--- config.mk ---
export PLATFORM = ihp-sg13g2
export DESIGN_NAME = pipe_ctrl
export DESIGN_NICKNAME = d
export VERILOG_FILES = /design/src/rtl/pipe_ctrl_pkg.sv /design/src/rtl/pipe_ctrl_sat_counter.sv /design/src/rtl/pipe_ctrl.sv
export SDC_FILE = /design/constraint.sdc
export NUM_CORES = 1
export LEC_CHECK = 0
export BUFFER_PORTS_ARGS = -buffer_cell sg13g2_buf_2
export CORE_UTILIZATION = 53
export CTS_CLUSTER_DIAMETER = 50
export CTS_CLUSTER_SIZE = 5
export DETAILED_ROUTE_END_ITERATION = 12
export PLACE_DENSITY = 0.81
export SYNTH_ARGS = -nofsm -noshare
export SYNTH_HDL_FRONTEND = slang
export SYNTH_SLANG_ARGS = --single-unit
--- constraint.sdc ---
create_clock -name CLK -period 1.9 [get_ports CLK]
set_clock_uncertainty 0.05 [all_clocks]
set_input_delay 0.38 -clock CLK [delete_from_list [all_inputs] [get_ports CLK]]
set_output_delay 0.38 -clock CLK [all_outputs]
set_load 0.01 [all_outputs]
--- src/rtl/pipe_ctrl_pkg.sv ---
// pipe_ctrl_pkg: shared types and constants for the pipeline sequencing
// controller and the datapath that consumes its control bundle.
//   state_e      : controller states (BOOT, RUN, MEM_WAIT, ERR)
//   REG_ZERO     : architectural register $0, never a real hazard source
//   pipe_ctrl_t  : PC enable plus the seven pipeline-register enable/flush bits
//   ctrl_uniform : builds a bundle with every stage enable / flush alike
package pipe_ctrl_pkg;

  typedef enum logic [1:0] {
    ST_BOOT     = 2'd0,
    ST_RUN      = 2'd1,
    ST_MEM_WAIT = 2'd2,
    ST_ERR      = 2'd3
  } state_e;

  localparam logic [4:0] REG_ZERO = 5'd0;

  typedef struct packed {
    logic pc_we;
    logic if_id_we;
    logic id_ex_we;
    logic ex_mem_we;
    logic mem_wb_we;
    logic if_id_flush;
    logic id_ex_flush;
    logic ex_mem_flush;
  } pipe_ctrl_t;

  function automatic pipe_ctrl_t ctrl_uniform(input logic pc_en,
                                              input logic stage_en,
                                              input logic flush);
    pipe_ctrl_t c;
    c.pc_we        = pc_en;
    c.if_id_we     = stage_en;
    c.id_ex_we     = stage_en;
    c.ex_mem_we    = stage_en;
    c.mem_wb_we    = stage_en;
    c.if_id_flush  = flush;
    c.id_ex_flush  = flush;
    c.ex_mem_flush = flush;
    return c;
  endfunction

endpackage

--- src/rtl/pipe_ctrl_sat_counter.sv ---
// sat_counter: W-bit event counter that sticks at all-ones instead of wrapping.
//   clk, rst_n : clock and asynchronous active-low reset (clears count)
//   inc        : count one event this cycle
//   clear      : synchronous clear, wins over inc
//   count      : current registered count
module sat_counter #(
  parameter int W = 16
) (
  input  logic         clk,
  input  logic         rst_n,
  input  logic         inc,
  input  logic         clear,
  output logic [W-1:0] count
);

  logic [W-1:0] count_q;
  logic [W-1:0] count_d;

  // Next count: clear, saturating increment, or hold.
  always_comb begin
    count_d = count_q;
    if (clear) begin
      count_d = {W{1'b0}};
    end else if (inc && (count_q != {W{1'b1}})) begin
      count_d = count_q + {{(W-1){1'b0}}, 1'b1};
    end else begin
      count_d = count_q;
    end
  end

  // Count register.
  always_ff @(posedge clk or negedge rst_n) begin
    if (!rst_n) begin
      count_q <= {W{1'b0}};
    end else begin
      count_q <= count_d;
    end
  end

  assign count = count_q;

endmodule

--- src/rtl/pipe_ctrl.sv ---
// pipe_ctrl: sequencing controller for the 5-stage pipeline.
// Drives PC enable/select and the IF/ID, ID/EX, EX/MEM, MEM/WB enables and
// flushes. Control outputs are Mealy (same-cycle) so the pipeline registers
// act on the very edge that ends the cycle in which a condition is seen.
//   CLK, RST          : clock, asynchronous active-low reset
//   id_rs/id_rt/...   : hazard inputs from ID and EX
//   mem_branch/zero   : branch resolution in MEM
//   mem_req/dm_ready  : data-memory handshake
//   pc_we, pc_src, *_we, *_flush : pipeline control
//   err_timeout       : sticky data-memory timeout
//   stall_cnt, flush_cnt : saturating statistics
module pipe_ctrl
  import pipe_ctrl_pkg::*;
#(
  parameter int CNT_W    = 16,
  parameter int WAIT_MAX = 64
) (
  input  logic             CLK,
  input  logic             RST,
  input  logic [4:0]       id_rs,
  input  logic [4:0]       id_rt,
  input  logic             id_uses_rt,
  input  logic             ex_mem_read,
  input  logic [4:0]       ex_rt,
  input  logic             mem_branch,
  input  logic             mem_zero,
  input  logic             mem_req,
  input  logic             dm_ready,
  output logic             pc_we,
  output logic             pc_src,
  output logic             if_id_we,
  output logic             id_ex_we,
  output logic             ex_mem_we,
  output logic             mem_wb_we,
  output logic             if_id_flush,
  output logic             id_ex_flush,
  output logic             ex_mem_flush,
  output logic             err_timeout,
  output logic [CNT_W-1:0] stall_cnt,
  output logic [CNT_W-1:0] flush_cnt
);

  localparam int WAIT_W = $clog2(WAIT_MAX + 1);
  localparam logic [WAIT_W-1:0] WAIT_LIMIT = WAIT_W'(WAIT_MAX);

  state_e            state_q, state_d;
  logic [WAIT_W-1:0] wait_cnt_q, wait_cnt_d;
  logic [WAIT_W-1:0] wait_nxt_s;
  logic              err_q, err_d;

  pipe_ctrl_t        ctrl_s;
  logic              pc_src_s;
  logic              br_taken_s;
  logic              load_use_s;
  logic              hold_off_s;
  logic              stall_inc_s;

  assign br_taken_s = mem_branch & mem_zero;
  // A load writing $0 never creates a real dependency.
  assign load_use_s = ex_mem_read & (ex_rt != REG_ZERO) &
                      ((ex_rt == id_rs) | (id_uses_rt & (ex_rt == id_rt)));
  // dm_ready only matters while an access is actually outstanding.
  assign hold_off_s = mem_req & ~dm_ready;

  // Next-state, wait counter, error flag and Mealy control outputs.
  always_comb begin
    state_d    = state_q;
    wait_cnt_d = wait_cnt_q;
    wait_nxt_s = wait_cnt_q;
    err_d      = err_q;
    ctrl_s     = ctrl_uniform(1'b1, 1'b1, 1'b0);
    pc_src_s   = 1'b0;
    case (state_q)
      ST_BOOT: begin
        // Clear every pipeline register once, hold the PC.
        ctrl_s     = ctrl_uniform(1'b0, 1'b1, 1'b1);
        state_d    = ST_RUN;
        wait_cnt_d = {WAIT_W{1'b0}};
      end
      ST_RUN, ST_MEM_WAIT: begin
        if (hold_off_s) begin
          // Freeze; load-use and branches wait until memory releases.
          ctrl_s     = ctrl_uniform(1'b0, 1'b0, 1'b0);
          wait_nxt_s = (state_q == ST_RUN) ? WAIT_W'(1) : (wait_cnt_q + WAIT_W'(1));
          wait_cnt_d = wait_nxt_s;
          if (wait_nxt_s >= WAIT_LIMIT) begin
            state_d = ST_ERR;
            err_d   = 1'b1;
          end else begin
            state_d = ST_MEM_WAIT;
          end
        end else begin
          state_d    = ST_RUN;
          wait_cnt_d = {WAIT_W{1'b0}};
          if (br_taken_s) begin
            // The dependent instruction is squashed, so load-use is moot.
            pc_src_s = 1'b1;
            ctrl_s   = ctrl_uniform(1'b1, 1'b1, 1'b1);
          end else if (load_use_s) begin
            ctrl_s             = ctrl_uniform(1'b1, 1'b1, 1'b0);
            ctrl_s.pc_we       = 1'b0;
            ctrl_s.if_id_we    = 1'b0;
            ctrl_s.id_ex_flush = 1'b1;
          end else begin
            ctrl_s = ctrl_uniform(1'b1, 1'b1, 1'b0);
          end
        end
      end
      ST_ERR: begin
        ctrl_s  = ctrl_uniform(1'b0, 1'b0, 1'b0);
        state_d = ST_ERR;
      end
      default: begin
        ctrl_s  = ctrl_uniform(1'b0, 1'b1, 1'b1);
        state_d = ST_BOOT;
      end
    endcase
  end

  // State, wait counter and sticky error registers.
  always_ff @(posedge CLK or negedge RST) begin
    if (!RST) begin
      state_q    <= ST_BOOT;
      wait_cnt_q <= {WAIT_W{1'b0}};
      err_q      <= 1'b0;
    end else begin
      state_q    <= state_d;
      wait_cnt_q <= wait_cnt_d;
      err_q      <= err_d;
    end
  end

  // BOOT's PC hold is initialisation, not a stall.
  assign stall_inc_s = (state_q != ST_BOOT) & ~ctrl_s.pc_we;

  sat_counter #(.W(CNT_W)) u_stall_cnt (
    .clk   (CLK),
    .rst_n (RST),
    .inc   (stall_inc_s),
    .clear (1'b0),
    .count (stall_cnt)
  );

  // pc_src is only raised on an unfrozen taken branch.
  sat_counter #(.W(CNT_W)) u_flush_cnt (
    .clk   (CLK),
    .rst_n (RST),
    .inc   (pc_src_s),
    .clear (1'b0),
    .count (flush_cnt)
  );

  assign pc_we        = ctrl_s.pc_we;
  assign pc_src       = pc_src_s;
  assign if_id_we     = ctrl_s.if_id_we;
  assign id_ex_we     = ctrl_s.id_ex_we;
  assign ex_mem_we    = ctrl_s.ex_mem_we;
  assign mem_wb_we    = ctrl_s.mem_wb_we;
  assign if_id_flush  = ctrl_s.if_id_flush;
  assign id_ex_flush  = ctrl_s.id_ex_flush;
  assign ex_mem_flush = ctrl_s.ex_mem_flush;
  assign err_timeout  = err_q;

endmodule
### After elaboration in Yosys (flattened, before gate mapping)

Index checks and enable logic that the tools add are counted.

* flip-flop bits (word level): 42
* word-level logic and storage cells: 46

* bitwise gates (word level): 9
* reductions and logical operators: 8
* mux-type cells: 13
* eq/ne operators: 7
* magnitude comparators: 1
* add/sub/neg operators: 3

Operators with widths (count)
* $add 16x1->16 const B: 2
* $ne 16x16->1 const B: 2
* $mux 8: 3
* $pmux 8 s3: 1
* $mux 7: 2
* $pmux 7 s2: 1
* $eq 5x5->1: 2
* $add 7x1->7 const B: 1
* $ge 7x7->1 const B: 1
* $and 1x1->1: 6
* $pmux 2 s3: 1
* $reduce_bool 5->1: 1
* $eq 2x2->1 const B: 2
* $mux 1: 4
* $reduce_bool 2->1: 2
* $reduce_and 3->1: 1
* $eq 2x1->1 const B: 1
* $logic_and 1x1->1: 2
* $logic_not 2->1: 1
* $mux 2: 1
* $not 1->1: 2
* $reduce_or 2->1: 1
* $or 1x1->1: 1

### Depth between registers and ports, before layout

* depth after elaboration: 11
* gate-level depth with buffers: 8
* mapped depth without buffers: 6

### Modules after synthesis

A second synthesis with hierarchy kept.

* cell total of the unflattened synthesis: 279
* area, all modules: 4303.5 sq um

By module, submodules not included
* sat_counter: instances 2, cells each 89, sequential area each 783.8 sq um, area each 1466.0 sq um
* pipe_ctrl: instances 1, cells each 101, sequential area each 489.9 sq um, area each 1371.5 sq um

### Least setup slack after synthesis

No wires, ideal clock.

* path kind: input to output
* start: input port ex_rt[1]
* end: output port pc_we
* buffers on the path: 1
* cell stages on the path: 6
* required time: 1.470 ns
* setup slack: 0.379 ns
* arrival: 1.091 ns
* cells stage by stage: xor2_1 -> nor4_1 -> a22oi_1 -> o21ai_1 -> buf_1 -> nand2b_1

* longest elaborated chain between the ends: 8
* elaborated cells on any way between the ends: 11
* those cells by class: eq/ne: 2; mux: 4; bitwise: 4; reduce/logical: 1

Ends and longest elaborated chain
* start: declaration: line pipe_ctrl.sv:24 `input logic [4:0] ex_rt,`
* $eq 5x5->1: line pipe_ctrl.sv:61 `((ex_rt == id_rs) | (id_uses_rt & (ex_rt == id_rt)));`
* $and 1x1->1: line pipe_ctrl.sv:61
* $or 1x1->1: line pipe_ctrl.sv:61
* $and 1x1->1 *: line pipe_ctrl.sv:60 `assign load_use_s = ex_mem_read & (ex_rt != REG_ZERO) &`
* $mux 8 *: line pipe_ctrl.sv:99 `end else if (load_use_s) begin`
* $mux 8 *: line pipe_ctrl.sv:95 `if (br_taken_s) begin`
* $mux 8 *: line pipe_ctrl.sv:81 `if (hold_off_s) begin`
* $pmux 8 s3 *: line pipe_ctrl.sv:73 `case (state_q)`
* end: declaration: line pipe_ctrl.sv:29 `output logic pc_we,`

Every way passes the cells marked *; elsewhere a longest branch is shown, timed or not.

### Final worst setup path

* start: input port ex_rt[2]
* end: output port pc_we

Same word-level chain as after synthesis.

==> out/metrics.cfg <==
[status]
status=complete, no violations

[synth]
ys_warn_count=1
yosys.area.top_type=dfrbpq_1
synth_top_flop_cell=dfrbpq_1
yosys.area_share.simple=0.2102
synth_compound_area_frac=0.05900
syn_nets=249
synth_area_mm2=0.003997
ys_seq_elements=42
yosysMostFrequentCell=dfrbpq_1
ys_types=30
synth_top_area_frac=0.5148
yosys-top-cells-count=42 x dfrbpq_1, 21 x xnor2_1, 20 x xor2_1
seq_area_frac_synth=0.5148
synth_comb_area_leader=simple AND/OR/NAND/NOR gates
syn_inst=226
synth_mux_area_frac=0.02270
synth_area_leaders=dfrbpq_1 51%, xnor2_1 7.6%, xor2_1 7.3%, nand2_1 3.3%, nor3_1 3.0%
synthXorXnorAreaFrac=0.1489
syn_avg_cell_area_um2=17.69

[detailed_routing]
drc=0
wire_per_inst_um=22.81
via_per_inst=5.637
first_pass_iters=4
drt_iter0_drc=80
wirelength_um=7093
vias=1753
postRouteAntennaNets=0

[cells_and_area]
design_area_mm2=0.004765
drive_above_1_share=0.2444
final_nets=330
syn_to_final_growth_pct=19.20
num_antenna_cells=0

[cts]
cts_sinks=42
cts_resized=0
clockRootBuffer=buf_4
h-tree-depth=3
clockBufferDepth=2
clk_pin_slew_worst_paths_ps=40
cts_tree=built
cts_hold_buffers=0
cts_buffers=9
cts_setup_buffers=0
insertion_delay_ps=230

[worst_setup_path]
path_max_fanout=3
crit_slowest_cell=nor4_1
cpPeakStageDelay_ps=240
end_kind=output pin
crit_top_cell=buf_2
r2r-end=u_flush_cnt.count[14]$_DFFE_PN0P_
path_cells=buf_2 -> xor2_1 -> nor4_1 -> a22oi_1 -> o21ai_1 -> nand2b_1 -> buf_2
cp-start-kind=primary input
critPathArrivalTime_ps=1340
path_class=primary input to output pin
cp_top_family=simple AND/OR/NAND/NOR gates
required_ps=1470
worstRegToRegCells=5
crit_buf_inv=2
r2r_slack_ps=360
r2r-start=u_flush_cnt.count[0]$_DFFE_PN0P_

[hold_path]
holdPathEnd=u_flush_cnt.count[3]$_DFFE_PN0P_
hp-class=register to register
hold_start=u_flush_cnt.count[3]$_DFFE_PN0P_
hold_depth=1

[grt]
grtUsageTotal=0.06938
first_global_vias=1798
grt_max_degree=9
antenna_found_initial=0
grt_pass1_wl_um=11310
grt-ovfl-total=0

[timing]
finalSetupTns_ps=0
setup_viol_count_final=0
min_period_over_period=0.9312
fmax_mhz=565.2
fanout_violations=0
fin_crit_ps=1769
rsz0062_at_grt=false
maxSlewHeadroom=0.8799
worst_pin_slew_ps=301.1
hold_viol=0
finalMaxSlewViolations=0

[floorplan]
start_util=0.5563
tapCellCount=0
fp-row-count=22
die_area_mm2=0.01485
core-area_mm2=0.007185
io_pins=65
die_x_um=121.8
die_h_um=121.8

[pwr]
power_density_mw_per_mm2=491.4
vdd_ir_drop_max_v=0.004387
leakage_nw=176.3

[place]
place_hpwl_um=5826
port_buffers=64
dpl_cell_area_mm2=0.004601
place_congestion=0.5056

[job]
maxCapViolCount=0

per-layer routing:
| layer | wire, µm | part of all wire | GRT usage | vias up |
|---|---|---|---|---|
| Metal3 | 2725 | 0.38 | 0.09792 | 22 |
| Metal4 | 85 | 0.012 | 0 | 0 |
| Metal2 | 4282 | 0.60 | 0.1907 | 766 |
| Metal5 | 0 | 0 | 0 | - |
| Metal1 | - | - | - | 965 |
layout make-up:
class / count / area, µm²
Clock inverter: 6 / 32.66
Inverter: 17 / 92.53
Fill cell: 364 / 2420
Multi-Input combinational cell: 158 / 1762
Clock buffer: 9 / 130.6
Timing Repair Buffer: 79 / 689.5
Sequential cell: 42 / 2058
worst max path at each step:
| stage | cells past startpoint | end | from |
|---|---|---|---|
| finish | 7 | pc_we | ex_rt[2] |
| global route | 7 | pc_we | ex_rt[2] |
| CTS | 7 | pc_we | ex_rt[2] |
| detailed placement | 8 | u_stall_cnt.count[13]$_DFFE_PN0P_ | ex_rt[1] |
| global placement | 8 | u_stall_cnt.count[13]$_DFFE_PN0P_ | ex_rt[2] |
| floorplan | 6 | pc_we | ex_rt[1] |
logic make-up (layout without fill, tap and decap cells):
group / after synthesis / after routing
mux: 5 / 5
buf+inv: 26 / 111
compound gates: 23 / 23
flops: 42 / 42
xor+xnor: 41 / 41
simple gates: 89 / 89
through the flow:
stage          utilization  worst slack [ps]  hold WS [ps]  power (mW)  instances
6_report            0.6631             130.7         244.4       2.341        311
3_3_place_gp        0.6404             209.0         221.9       1.966        296
4_1_cts             0.6631             154.4         246.7       2.360        311
5_1_grt             0.6631             70.87         262.7       2.449        311
3_5_place_dp        0.6404             155.6         234.9       1.985        296
2_1_floorplan            -             379.4         212.4       1.760        226
registers in the layout (all words and copies together) (netlist names):
signal and cells:
u_stall_cnt.count 16, u_flush_cnt.count 16, state_q 2, wait_cnt_q 7
err_timeout 1
power breakdown:
group,switching (mW),internal [mW],total (mW)
combinational,0.233,0.226,0.459
sequential,0.109,1.39,1.50
clock,0.196,0.183,0.379
layout by cell type (no fill, tap or decap), drive strengths merged:
| cell type | count |
|---|---|
| nand4 | 9 |
| or4 | 3 |
| inv | 23 |
| and2 | 3 |
| o21ai | 13 |
| and4 | 4 |
| a21oi | 3 |
| or3 | 1 |
| a21o | 4 |
| or2 | 4 |
| nor4 | 3 |
| xnor2 | 21 |
| mux2 | 5 |
| nand3b | 1 |
| nand2b | 4 |
| buf | 88 |
| a22oi | 1 |
| nor2 | 13 |
| nand2 | 18 |
| nand3 | 7 |
| dfrbpq | 42 |
| a221oi | 2 |
| nor2b | 3 |
| xor2 | 20 |
| nor3 | 14 |
| and3 | 2 |
Power figures use the tool's default switching activity.
